**src/rtl/dot_pkg.sv**
```systemverilog
// -----------------------------------------------------------------------------
// dot_pkg
// Shared types and helpers for the dot_product_stream block.
//   state_e     : top-level FSM states (ACC, DRAIN, OUT).
//   acc_width() : accumulator width that cannot overflow for n products of
//                 two w-bit signed operands.
//   sat_narrow(): clamps a wide signed sum into the signed w-bit range.
// Helpers operate on fixed maximum widths so that any W <= MAX_W can use them.
// The caller sign-extends into MAX_ACC_W bits and size-casts the result down.
// -----------------------------------------------------------------------------
package dot_pkg;

  localparam int MAX_W     = 64;
  localparam int MAX_ACC_W = 2 * MAX_W + 32;

  typedef enum logic [1:0] {
    ST_ACC   = 2'd0,
    ST_DRAIN = 2'd1,
    ST_OUT   = 2'd2
  } state_e;

  function automatic int acc_width(input int w, input int n);
    return 2 * w + $clog2(n);
  endfunction

  function automatic logic [MAX_W-1:0] sat_narrow(
    input logic signed [MAX_ACC_W-1:0] acc,
    input int                          w
  );
    logic signed [MAX_ACC_W-1:0] max_pos;
    logic signed [MAX_ACC_W-1:0] min_neg;
    logic signed [MAX_ACC_W-1:0] clamped;
    max_pos = (MAX_ACC_W'(1) << (w - 1)) - MAX_ACC_W'(1);
    min_neg = ~max_pos;
    if (acc > max_pos) begin
      clamped = max_pos;
    end else if (acc < min_neg) begin
      clamped = min_neg;
    end else begin
      clamped = acc;
    end
    return clamped[MAX_W-1:0];
  endfunction

endpackage

```
**src/rtl/dot_product_stream_mul_reg.sv**
```systemverilog
// -----------------------------------------------------------------------------
// mul_reg
// Stage-1 boundary of dot_product_stream: signed W x W multiply followed by an
// output register and a valid flag. Kept as its own module so that synthesis
// can map it onto a DSP block with its internal output register.
// Ports:
//   clk, rst      clock, synchronous active-high reset
//   en            capture a new product this cycle (an operand pair is popped)
//   a, b          W-bit two's-complement operands
//   prod          registered 2W-bit signed product
//   prod_v        prod holds a product that has not yet been accumulated
// -----------------------------------------------------------------------------
module mul_reg
  import dot_pkg::*;
#(
  parameter int W = 16
) (
  input  logic           clk,
  input  logic           rst,
  input  logic           en,
  input  logic [W-1:0]   a,
  input  logic [W-1:0]   b,
  output logic [2*W-1:0] prod,
  output logic           prod_v
);

  logic signed [2*W-1:0] a_ext;
  logic signed [2*W-1:0] b_ext;
  logic signed [2*W-1:0] prod_d, prod_q;
  logic                  prod_v_d, prod_v_q;

  // Operands are sign-extended to the full product width first; the low 2W
  // bits of a 2W x 2W multiply equal the exact W x W signed product.
  assign a_ext = {{W{a[W-1]}}, a};
  assign b_ext = {{W{b[W-1]}}, b};

  // NOTE: every variable written here gets a default first, so no path
  // leaves it unassigned and no latch is inferred.
  always_comb begin
    prod_d   = prod_q;
    prod_v_d = en;
    if (en) begin
      prod_d = a_ext * b_ext;
    end
  end

  // NOTE: state is updated with non-blocking assignments so every flop
  // samples the pre-edge values regardless of process ordering.
  always_ff @(posedge clk) begin
    if (rst) begin
      prod_q   <= '0;
      prod_v_q <= 1'b0;
    end else begin
      prod_q   <= prod_d;
      prod_v_q <= prod_v_d;
    end
  end

  assign prod   = prod_q;
  assign prod_v = prod_v_q;

endmodule

```
**src/rtl/dot_product_stream.sv**
```systemverilog
// -----------------------------------------------------------------------------
// dot_product_stream
// Joins two operand streams (A and B fifo outputs), multiplies element pairs
// and accumulates N products into one signed dot product, which is presented
// on a valid/ready output.
// Ports:
//   clk, rst            clock, synchronous active-high reset
//   a_data/a_valid/a_ready   A operand stream (a_ready = pop)
//   b_data/b_valid/b_ready   B operand stream (b_ready = pop)
//   m_data/m_valid/m_ready   result stream, m_data held until accepted
// Build option:
//   DOT_SAT_EN  defined   -> m_data is the sum saturated to the W-bit range
//               undefined -> m_data is the sum truncated to its low W bits
// Timing: last pop in cycle t -> m_valid in cycle t+2; N+2 cycles per result
// with continuous operands and no output stall.
// -----------------------------------------------------------------------------
module dot_product_stream
  import dot_pkg::*;
#(
  parameter int W = 16,
  parameter int N = 8
) (
  input  logic         clk,
  input  logic         rst,
  input  logic [W-1:0] a_data,
  input  logic         a_valid,
  output logic         a_ready,
  input  logic [W-1:0] b_data,
  input  logic         b_valid,
  output logic         b_ready,
  output logic [W-1:0] m_data,
  output logic         m_valid,
  input  logic         m_ready
);

  localparam int ACC_W = acc_width(W, N);
  localparam int CNT_W = $clog2(N);
  localparam logic [CNT_W-1:0] LAST_BEAT = CNT_W'(N - 1);

  state_e                   state_d, state_q;
  logic [CNT_W-1:0]         cnt_d, cnt_q;
  logic signed [ACC_W-1:0]  acc_d, acc_q;
  logic [W-1:0]             m_data_d, m_data_q;
  logic                     m_valid_d, m_valid_q;

  logic                     pop;
  logic [2*W-1:0]           prod;
  logic                     prod_v;
  logic signed [ACC_W-1:0]  prod_ext;
  logic signed [ACC_W-1:0]  sum_next;
  logic [W-1:0]             narrowed;

  // Join: a pair is popped only when both sides are valid. Ready is a function
  // of valid (never the reverse), so no combinational loop with a FWFT fifo.
  assign pop     = (state_q == ST_ACC) && a_valid && b_valid && !rst;
  assign a_ready = pop;
  assign b_ready = pop;

  mul_reg #(.W(W)) u_mul_reg (
    .clk    (clk),
    .rst    (rst),
    .en     (pop),
    .a      (a_data),
    .b      (b_data),
    .prod   (prod),
    .prod_v (prod_v)
  );

  assign prod_ext = {{(ACC_W - 2 * W){prod[2*W-1]}}, prod};
  assign sum_next = prod_v ? (acc_q + prod_ext) : acc_q;

`ifdef DOT_SAT_EN
  assign narrowed = W'(sat_narrow(MAX_ACC_W'(sum_next), W));
`else
  assign narrowed = sum_next[W-1:0];
`endif

  always_comb begin
    state_d   = state_q;
    cnt_d     = cnt_q;
    acc_d     = sum_next;
    m_data_d  = m_data_q;
    m_valid_d = m_valid_q;
    unique case (state_q)
      ST_ACC: begin
        if (pop) begin
          if (cnt_q == LAST_BEAT) begin
            cnt_d   = '0;
            state_d = ST_DRAIN;
          end else begin
            cnt_d = cnt_q + CNT_W'(1);
          end
        end
      end
      ST_DRAIN: begin
        // The last product lands in acc at this edge; the result register
        // captures the same final sum so it is visible together with m_valid.
        state_d   = ST_OUT;
        m_valid_d = 1'b1;
        m_data_d  = narrowed;
      end
      ST_OUT: begin
        if (m_ready) begin
          m_valid_d = 1'b0;
          acc_d     = '0;
          state_d   = ST_ACC;
        end
      end
      default: begin
        state_d = ST_ACC;
      end
    endcase
  end

  always_ff @(posedge clk) begin
    if (rst) begin
      state_q   <= ST_ACC;
      cnt_q     <= '0;
      acc_q     <= '0;
      m_data_q  <= '0;
      m_valid_q <= 1'b0;
    end else begin
      state_q   <= state_d;
      cnt_q     <= cnt_d;
      acc_q     <= acc_d;
      m_data_q  <= m_data_d;
      m_valid_q <= m_valid_d;
    end
  end

  assign m_data  = m_data_q;
  assign m_valid = m_valid_q;

endmodule

```
**config.mk**
```make
export PLATFORM = asap7
export DESIGN_NAME = dot_product_stream
export DESIGN_NICKNAME = d
export VERILOG_FILES = /design/src/rtl/dot_pkg.sv /design/src/rtl/dot_product_stream_mul_reg.sv /design/src/rtl/dot_product_stream.sv
export SDC_FILE = /design/constraint.sdc
export NUM_CORES = 1
export LEC_CHECK = 0
export BUFFER_PORTS_ARGS = -buffer_cell BUFx2_ASAP7_75t_R
export CORE_ASPECT_RATIO = 0.6
export CORE_MARGIN = 1.2
export CORE_UTILIZATION = 45
export CORNER = BC
export DETAILED_ROUTE_END_ITERATION = 8
export RECOVER_POWER = 50
export SYNTH_ARGS = -nofsm -noshare
export SYNTH_HDL_FRONTEND = slang
export SYNTH_SLANG_ARGS = --single-unit
```
**constraint.sdc**
```tcl
# times in ps, capacitances in fF
create_clock -name clk -period 770 [get_ports clk]
set_clock_uncertainty 15 [all_clocks]
set_input_delay 38.5 -clock clk [delete_from_list [all_inputs] [get_ports clk]]
set_output_delay 38.5 -clock clk [all_outputs]
set_load 2 [all_outputs]
```
[Word level (Yosys, flattened, before mapping)]
Cells that the tools add are included.
Storage, ports and cells
  register bits after elaboration: 90
  word-level logic and storage cells: 35
Cells by class
  $add $sub $neg: 2
  multipliers: 1
  equality and inequality tests: 6
  mux-type cells: 10
  reduce and logical (&&, ||, !) cells: 9
Operators by type and width (count)
  35-bit two-way mux: 3
  35-bit by 32-bit adder with 35-bit output: 1
  16-bit by 16-bit multiplier with 32-bit output: 1
  2-bit two-way mux: 3
  2-bit case mux with 3 select lines: 1
  2-bit by 1-bit != test with 1-bit output, second input constant: 2
  2-bit AND reduction: 2
  3-bit by 1-bit adder with 3-bit output, second input constant: 1
  3-bit equality test, second input constant: 1
  1-bit logical AND: 3
  3-bit two-way mux: 1
  3-bit AND reduction: 1
  2-bit by 1-bit equality test with 1-bit output, second input constant: 1
  2-bit equality test, second input constant: 1
  2-bit logical NOT: 1
  2-bit != test, second input constant: 1
  1-bit case mux with 2 select lines: 1
  2-bit nonzero test: 1
  1-bit logical NOT: 1
  1-bit two-way mux: 1

[Depth between registers and ports, before layout]
Gate-level depths: netlist (run 1).
  word-level depth: 6
  gate-level depth with buffers: 24
  gate-level depth less buffers: 22

[Hierarchy]
From an unflattened synthesis (run 1), not the netlist that was laid out.
Unflattened totals
  cell total of the unflattened synthesis: 1867
  area total of the unflattened synthesis: 207.430 um^2
By module, submodules not included
  mul_reg: instances 1, cells each 1512, area each 164.010 um^2, seq. area each 9.623 um^2
  dot_product_stream: instances 1, cells each 355, area each 43.419 um^2, seq. area each 11.081 um^2

[Worst setup path after synthesis (run 1)]
OpenSTA, ideal clock, no wires.
  kind: input port to flip-flop
  start: input b_data[1]
  end: register u_mul_reg.prod_q[14] (netlist: u_mul_reg.prod[14])
  setup time: 14.2 ps
  arrival time: 587.7 ps
  data required time: 740.8 ps
  slack: 153.0 ps
  stages: 23
  path buffers: 2
  cells stage by stage: BUFx2 BUFx2 AND2x2 FAx1 INVx1 XNOR2x2 AND2x2 FAx1 INVx1 AND3x1 OA211x2 OR4x1 MAJx2 INVx1 FAx1 MAJx2 MAJx2 MAJx2 MAJx2 MAJx2 OAI21x1 XNOR2x2 OAI21x1
On the way
  word-level cells in the longest chain between the ends: 1
Ends and longest elaborated chain
  start: declaration: line dot_product_stream.sv:28  | input logic [W-1:0] b_data,
  16-bit by 16-bit multiplier with 32-bit output: line dot_product_stream_mul_reg.sv:43  | prod_d = a_ext * b_ext;
  end signal: assignment: line dot_product_stream_mul_reg.sv:54  | prod_q <= prod_d;
  end: declaration: line dot_product_stream_mul_reg.sv:29  | logic signed [2*W-1:0] prod_d, prod_q;
No other way between the ends.
A chain may end at the register's enable or synchronous reset.

[Worst setup path in the final report (run 1)]
Ends and elaborated chain as after synthesis.

==> results of run 1 <==
## metrics by stage
| stage | total power, uW | instances | hold WS (ps) | util [%] |
|---|---|---|---|---|
| floorplan | 922 | 864 | 22.3 | - |
| global route | 1080 | 969 | 0.870 | 48.4 |
| finish | 1030 | 969 | 2.14 | 48.4 |
| detailed placement | 984 | 959 | 23.3 | 47.9 |
| CTS | 1040 | 969 | 0.119 | 48.4 |
| global placement | 985 | 959 | 23.3 | 47.9 |
## layout make-up
type	count	area, um^2	area share, %
Clock inverter	1	0.117	0.109
Multi-Input combinational cell	620	76.8	72.1
Inverter	144	6.30	5.91
Clock buffer	7	0.656	0.616
Sequential cell	55	16.0	15.0
Tap cell	84	2.45	2.30
Timing Repair Buffer	58	4.23	3.97
## state kept, by name, indices dropped and copies added, names as in the netlist
register / count
m_valid: 1
state_q: 2
u_mul_reg.prod: 16
m_data: 16
acc_q: 16
u_mul_reg.prod_v: 1
cnt_q: 3
## synthesized netlist by cell type, drive strengths merged
master	n
OR5	1
OA222	1
AO32	1
NOR2	32
BUF	45
OAI22	3
AO21	26
AND2	147
OA22	1
OA211	28
AOI221	1
NOR3	1
AOI22	2
AO211	1
AOI211	4
INV	144
NAND2	45
OR3	22
OA221	1
AND4	8
DFFHQN	55
XNOR2	78
NAND3	3
AO33	1
XOR2	29
OR2	9
OR4	3
AO22	1
MAJ	21
FA	81
AO221	4
AND3	27
AO222	1
OAI21	12
OA21	10
AOI21	15
## critical path, stage by stage
cell	delay, ps
BUFx2_ASAP7_75t_R	26
AND2x2_ASAP7_75t_R	28
FAx1_ASAP7_75t_R	50
INVx1_ASAP7_75t_R	30
XNOR2x2_ASAP7_75t_R	32
AND2x2_ASAP7_75t_R	18
FAx1_ASAP7_75t_R	87
INVx1_ASAP7_75t_R	33
OR3x1_ASAP7_75t_R	21
AOI22x1_ASAP7_75t_R	13
OR4x1_ASAP7_75t_R	27
MAJx2_ASAP7_75t_R	25
INVx1_ASAP7_75t_R	13
FAx1_ASAP7_75t_R	23
MAJx2_ASAP7_75t_R	25
MAJx2_ASAP7_75t_R	22
MAJx2_ASAP7_75t_R	21
MAJx2_ASAP7_75t_R	22
MAJx2_ASAP7_75t_R	21
OAI21x1_ASAP7_75t_R	10
XNOR2x2_ASAP7_75t_R	26
OAI21x1_ASAP7_75t_R	8
## cell families after synthesis
family,Yosys count,synth area share (%)
AND/OR/NAND/NOR,298,26.2
adder cells (fa/ha/maj),102,18.7
AO/OA/AOI/OAI,113,12.9
buffers and inverters,189,9.76
XOR/XNOR,107,16.8
flip-flops,55,15.6
## final timing paths
check / end / slack, ps / depth (start not counted)
worst max register to register: m_data[15] / 280 / 22
worst max-delay path: u_mul_reg.prod[14] / 159 / 22
worst min-delay path: u_mul_reg.prod[2] / 2 / 2
worst min register to register: state_q[0] / 24 / 1
## repair_timing
| action | in CTS | in global routing |
|---|---|---|
| endpoints found under the hold margin | 1 | 0 |
| resized for setup | 0 | 0 |
| hold buffers | 2 | 0 |
## routing by layer
metal  wire length, um  GRT usage [%]  vias to the layer above
M6                   0              0                        0
M4                 253           3.09                       56
M1                   -              -                     2543
M5                  62           1.62                        0
M2                 925           22.5                     3866
M3                 731           11.6                      411
M7                   0              0                        -
## power groups by stage
stage                     logic, uW  registers [uW]  clock network (uW)
final                           850             127                56.4
after global routing            887             128                60.0
after CTS                       854             127                57.4
after detailed placement        852             132                   0
after global placement          853             132                   0
after floorplan                 792             130                   0
==> flow_results.org, run 1 <==
** Logic synthesis
- Mean area per synthesized cell :: 0.119 um^2
- The number of nets handed over by synthesis was slightly below 1000.
- Mapped Cells :: 864
- Mapped cell area :: between 100 and 150 um^2
- By area the synthesized netlist is led by FAx1_ASAP7_75t_R 16%, DFFHQNx1_ASAP7_75t_R 16%, AND2x2_ASAP7_75t_R 12%.
- The netlist uses 43 different library cells.
- Sequential area share after synthesis :: 15.6%
- Synthesis warning total :: 1
- FAx1_ASAP7_75t_R takes more of the synthesized area than any other cell.
- The synthesized design contains 55 register bits.
- Yosys top cell area share :: 16.1%

** STA
- Derived from the worst setup path, the maximum achievable clock frequency is 1.64 GHz.
- Measured against its own limit, the worst slew margin works out to between 40 and 50%.
- Worst Tran Pin Value :: 175 ps
- Setup violations remaining at the end of the flow were counted as 0.
- The worst path needs 611 ps of the cycle, external delays included.
- The count of pins over their slew limit was 0.
- Ratio of final minimum period to clock period :: 79.3%
- Post-route worst setup slack :: 159 ps
- Setup TNS after final layout :: 0 ps
- RSZ-0062 raised after global routing :: no
- Final hold violation count :: 0

** Floorplanning
- Die outline area :: 309 um^2
- # IOs :: 56
- The initial utilization of the core area, before any placement, comes to 46.7%.
- In this run the standard cell core region covers 220 um^2.
- Row cnt :: 42
- The die is ~14 um tall.
- Die W :: 21.9 um

** Setup path
- In this run the critical register-to-register path is launched from u_mul_reg.prod[0].
- The most critical setup path has its startpoint at b_data[1].
- The worst setup path is of the input port to flop kind.
- Highest net fanout along the worst path :: 18
- STA puts the critical path data required time at 788 ps.
- Critical Path Sink Type :: flop
- Arrival time worst endpoint :: 629 ps
- STA classifies the critical path startpoint as an input port.

** Placed design
- Port buffering added 55 buffers.
- Prior to clock tree synthesis, the placed netlist has a worst setup slack of 117 ps.
- The wire-length estimate of the detail-placed layout is between 1500 and 2000 um.
- Summing all placed instances gives a cell area of 106 um^2.
- RePlAce Congestion :: 0.581

** CTS
- H-tree depth :: 2
- For this design, the sink count on the clock tree is 55.
- TritonCTS built the clock tree.
- After clock tree synthesis, the clock-pin slew on the worst setup and hold paths is between 20 and 25 ps.
- TritonCTS buffer count :: 5
- The root buffer cell chosen for the clock tree is BUFx4_ASAP7_75t_R.
- Number of buffers on the longest clock path :: 2
- Post-CTS timing repair inserted 0 buffers for setup.
- Clock latency on the worst-skew pair, taken at its later pin, is 46 ps.

** Detailed routing
- Antenna-violating nets left :: 0
- For this run, design rule violations remaining after detail routing come to 0.
- The routed layout has 6876 vias.
- For this block, the routed nets add up to 1970 um of wire.
- For this block, the initial DRC count from the detailed router was 157.
- Vias per cell :: between 7 and 8
- Before antenna repair, the detailed router went through 4 iterations.
- Average routed wire per standard cell :: 2.04 um

** Pwr
- Share of total power in the clock network :: 5.5%
- Fraction of power spent switching nets :: 43.7%
- Part of the total power dissipated in combinational logic :: 82.3%
- Power per Cell Area :: 9700 nW/um^2
- The analysis attributes to cell leakage a power of 0.0805 uW.
- The worst-case IR drop observed on VDD is 4.54 mV.
- Relative contribution of sequential cells to total power :: 12.3%
- Internal power comes to 582 uW.
- In this run the power spent charging and discharging nets is 452 uW.

** Final layout
- After the last flow step, the layout net total stands at 1002.
- Leaving out fill and tap cells, the most frequent cell in the layout is INVx1_ASAP7_75t_R.
- # diodes :: 0
- Ratio of cells with drive above 1 in the final layout :: around 44%
- Area growth from synthesis to layout :: 3.60%
- Final Cell Area :: about 110 um^2
- After filler insertion, the fill cell instance count of the layout stands at 1220.
- The top cell types in the final layout, fill and taps aside, are 144 x INVx1_ASAP7_75t_R, 141 x AND2x2_ASAP7_75t_R, 81 x FAx1_ASAP7_75t_R, 68 x XNOR2x2_ASAP7_75t_R, 60 x BUFx2_ASAP7_75t_R.

** Global routing
- After global routing the overflow that remains totals 0.
- First-pass GRT wire length :: 3130 um
- Vias in the first global route :: around 6200
- All-Layer GR Usage :: 7.85%
- Entering global routing, the biggest net connects 31 pins.

** Run
- Reported max-cap violation count :: 0

** Min path
- The worst hold path belongs to the class input port to flop.
- The startpoint identified for the worst hold timing path is rst.

** Outcome
- Status :: finished clean
No activity file was read; power rests on OpenSTA's default activity.
==> run 2: changes to the inputs <==
==> constraint.sdc (replaced) <==
# times in ps, capacitances in fF
create_clock -name clk -period 630 [get_ports clk]
set_clock_uncertainty 15 [all_clocks]
set_input_delay 31.5 -clock clk [delete_from_list [all_inputs] [get_ports clk]]
set_output_delay 31.5 -clock clk [all_outputs]
set_load 2 [all_outputs]
==> flow_results.org, run 2 (synthesized netlist as in run 1, its figures left out) <==
** Setup path
- The worst setup path is captured at a flop.
- Arrival time worst endpoint :: 584 ps (-44 ps)
- CP startpoint kind :: input port
- The data required time at the worst endpoint came to 659 ps (-129 ps).
- Slowest stage cell on the critical path :: FAx1_ASAP7_75t_R
- The critical-path maximum fanout came to 10 (-8).
- Among the stages of the critical path, the cell type that occurs most often is FAx1_ASAP7_75t_R.
- The critical path in this run is classified as input port to flop.
- Chain of cells forming the critical path :: BUFx2 -> NAND2x1 -> FAx1 -> INVx1 -> FAx1 -> FAx1 -> FAx1 -> INVx1 -> FAx1 -> FAx1 -> XNOR2x2 -> XNOR2x1 -> XNOR2x2 -> XNOR2x2 -> AO21x1 -> OA211x2 -> OR3x1 -> OA211x2 -> OR4x1
- CP max stage delay :: 57 ps (-31 ps)

** Min path
- Worst hold path type :: input port to flop

** CTS
- Post-CTS Setup Repair Bufs :: 0 (unchanged)
- Number of buffers on the longest clock path :: 2 (unchanged)
- The total CTS buffers was 5 (unchanged).
- H-tree depth :: 2 (unchanged)
- The clock edge transition at the registers on the reported setup and hold paths is 22 ps (about the same).
- Clock tree from TritonCTS :: done
- Clock tree synthesis selected as its root buffer the cell BUFx4_ASAP7_75t_R.
- Post-CTS Resized :: 0 (unchanged)
- Num Clock Sinks :: 55 (unchanged)
- The clock latency of the later-clocked register in the worst-skew pair was 45 ps (about the same).

** STA
- The count of pins over their slew limit is 0 (unchanged).
- Maximum achievable frequency :: 1.80 GHz
- Worst Tran Pin Value :: 140 ps (-35.1 ps)
- The final hold violation count was 0 (unchanged).
- The number of setup violations in the final report is 0 (unchanged).
- The setup TNS is 0 ps (unchanged).
- Setup repair after global routing left no endpoint under its margin.
- Relative slew slack :: 56.1% (+11 points)
- Counting I/O delays and the setup requirement, the final critical path takes 555 ps.
- Ratio of final minimum period to clock period :: 88.1%

** Pwr
- The static power due to leakage came to 0.0819 uW (+1.8%).
- Largest voltage drop on the vdd net :: 5.33 mV (+17%)
- Power per Cell Area :: 12000 nW/um^2 (+24%)

** Global routing
- The all-layer global routing usage was 7.96% (+0.11 points).
- The remaining global-route overflow came to 0 (unchanged).
- Vias in the first global route :: 6093 (-2.3%)
- The largest net degree at the start of global routing was 31 (unchanged).
- The wire length of the first global-routing pass was 3130 um (+0.16%).

** Final layout
- # diodes :: 0 (unchanged)
- Multi-input gate area :: 76.8 um^2 (unchanged)
- Commonest cells after routing, fill and taps aside :: 144 x INVx1_ASAP7_75t_R, 141 x AND2x2_ASAP7_75t_R, 81 x FAx1_ASAP7_75t_R, 68 x XNOR2x2_ASAP7_75t_R, 60 x BUFx2_ASAP7_75t_R
- Register area :: 16.0 um^2 (unchanged)
- The number of filler cells placed in the layout was 1229 (+0.74%).
- From synthesis to final layout, the design area changed by 5.16%.
- Layout Nets :: 1015 (+1.3%)
- Most common cell after layout, fill and taps aside :: INVx1_ASAP7_75t_R
- Final Cell Area :: 108 um^2 (+1.5%)
- Ratio of cells with drive above 1 in the final layout :: 44.4% (+0.82 points)

** Detailed routing
- The final routed wirelength across all metal layers came to 2010 um (+1.9%).
- Drt pass-1 iters :: 3 (-1)
- Vias per cell :: 6.95 (-2.1%)
- Average routed wire per standard cell :: 2.05 um (+0.58%)
- Via count :: 6823 (-0.77%)
- The remaining antenna violation count after routing came to 0 (unchanged).
- The final routed DRC violation total was 0 (unchanged).
- The initial DRC count was 136 (-13%).

** Placed design
- The standard cell area after detailed placement came to 107 um^2 (+0.99%).
- RePlAce Congestion :: 0.585 (+0.84%)
- Count of input and output buffers :: 55 (unchanged)
- Final HPWL from detailed placement :: 1700 um (+3.4%)

** Floorplanning
- The die extent in y is 14.1 um (unchanged).
- The die area came to 309 um^2 (unchanged).
- # IOs :: 56 (unchanged)
- Die W :: 21.9 um (unchanged)
- The number of cell rows is 42 (unchanged).
- The initial core utilization is 46.7% (unchanged).
- The floorplan core area was 220 um^2 (unchanged).

** Run
- Reported max-cap violation count :: 0 (unchanged)

** Outcome
- The run finished with clean final reports.
run 2: final cells by class:
class | instances | share of cell area (%)
inverter | 144 | 5.82
tap | 84 | 2.26
sequential | 55 | 14.8
timing repair buffer | 71 | 4.95
multi-input combinational | 620 | 71.0
clock buffer | 8 | 1.16
run 2: where the power goes:
part	switching, uW	internal, uW
combinational	496	556
clock	43.5	53.0
sequential	9.66	145
total	549	754
run 2: routing by layer:
layer	GRT usage, %	share of wire, %	routed length, um
M7	0	0	0
M2	22.6	48	957
M5	1.54	3.0	60
M3	11.5	37	735
M4	3.77	13	258
M6	0	0	0
run 2: repair_timing:
| action | in CTS | in global routing |
|---|---|---|
| hold endpoints to repair | 2 | 0 |
| hold buffers | 3 | 0 |
| setup endpoints to repair | 0 | 0 |
run 2: worst paths after layout:
path	from	to	slack (ps)	depth (start not counted)
setup / recovery	a_data[7]	u_mul_reg.prod[15]	75	19
hold / removal	rst	u_mul_reg.prod[2]	6	3
setup reg to reg	u_mul_reg.prod[0]	m_data[15]	141	22
hold reg to reg	cnt_q[2]	state_q[0]	24	1
run 2: stage by stage:
step | utilization [%] | cells | hold WS, ps | total power [uW] | setup slack (ps)
floorplan | - | 864 | 22.3 | 1130 | 20.0
global placement | 48.4 | 971 | 22.8 | 1210 | 29.8
detailed placement | 48.4 | 971 | 23.2 | 1220 | 26.8
CTS | 49.1 | 982 | 5.01 | 1310 | 82.2
global route | 49.1 | 982 | 7.22 | 1350 | 63.6
finish | 49.1 | 982 | 6.44 | 1300 | 74.9
run 2: critical path: cells and delay by family:
| kind | cells | cell delay, ps |
|---|---|---|
| adder cells (fa/ha/maj) | 6 | 263 |
| AND/OR/NAND/NOR | 3 | 66 |
| XOR/XNOR | 4 | 94 |
| AO/OA/AOI/OAI | 3 | 74 |
| buffers and inverters | 3 | 50 |
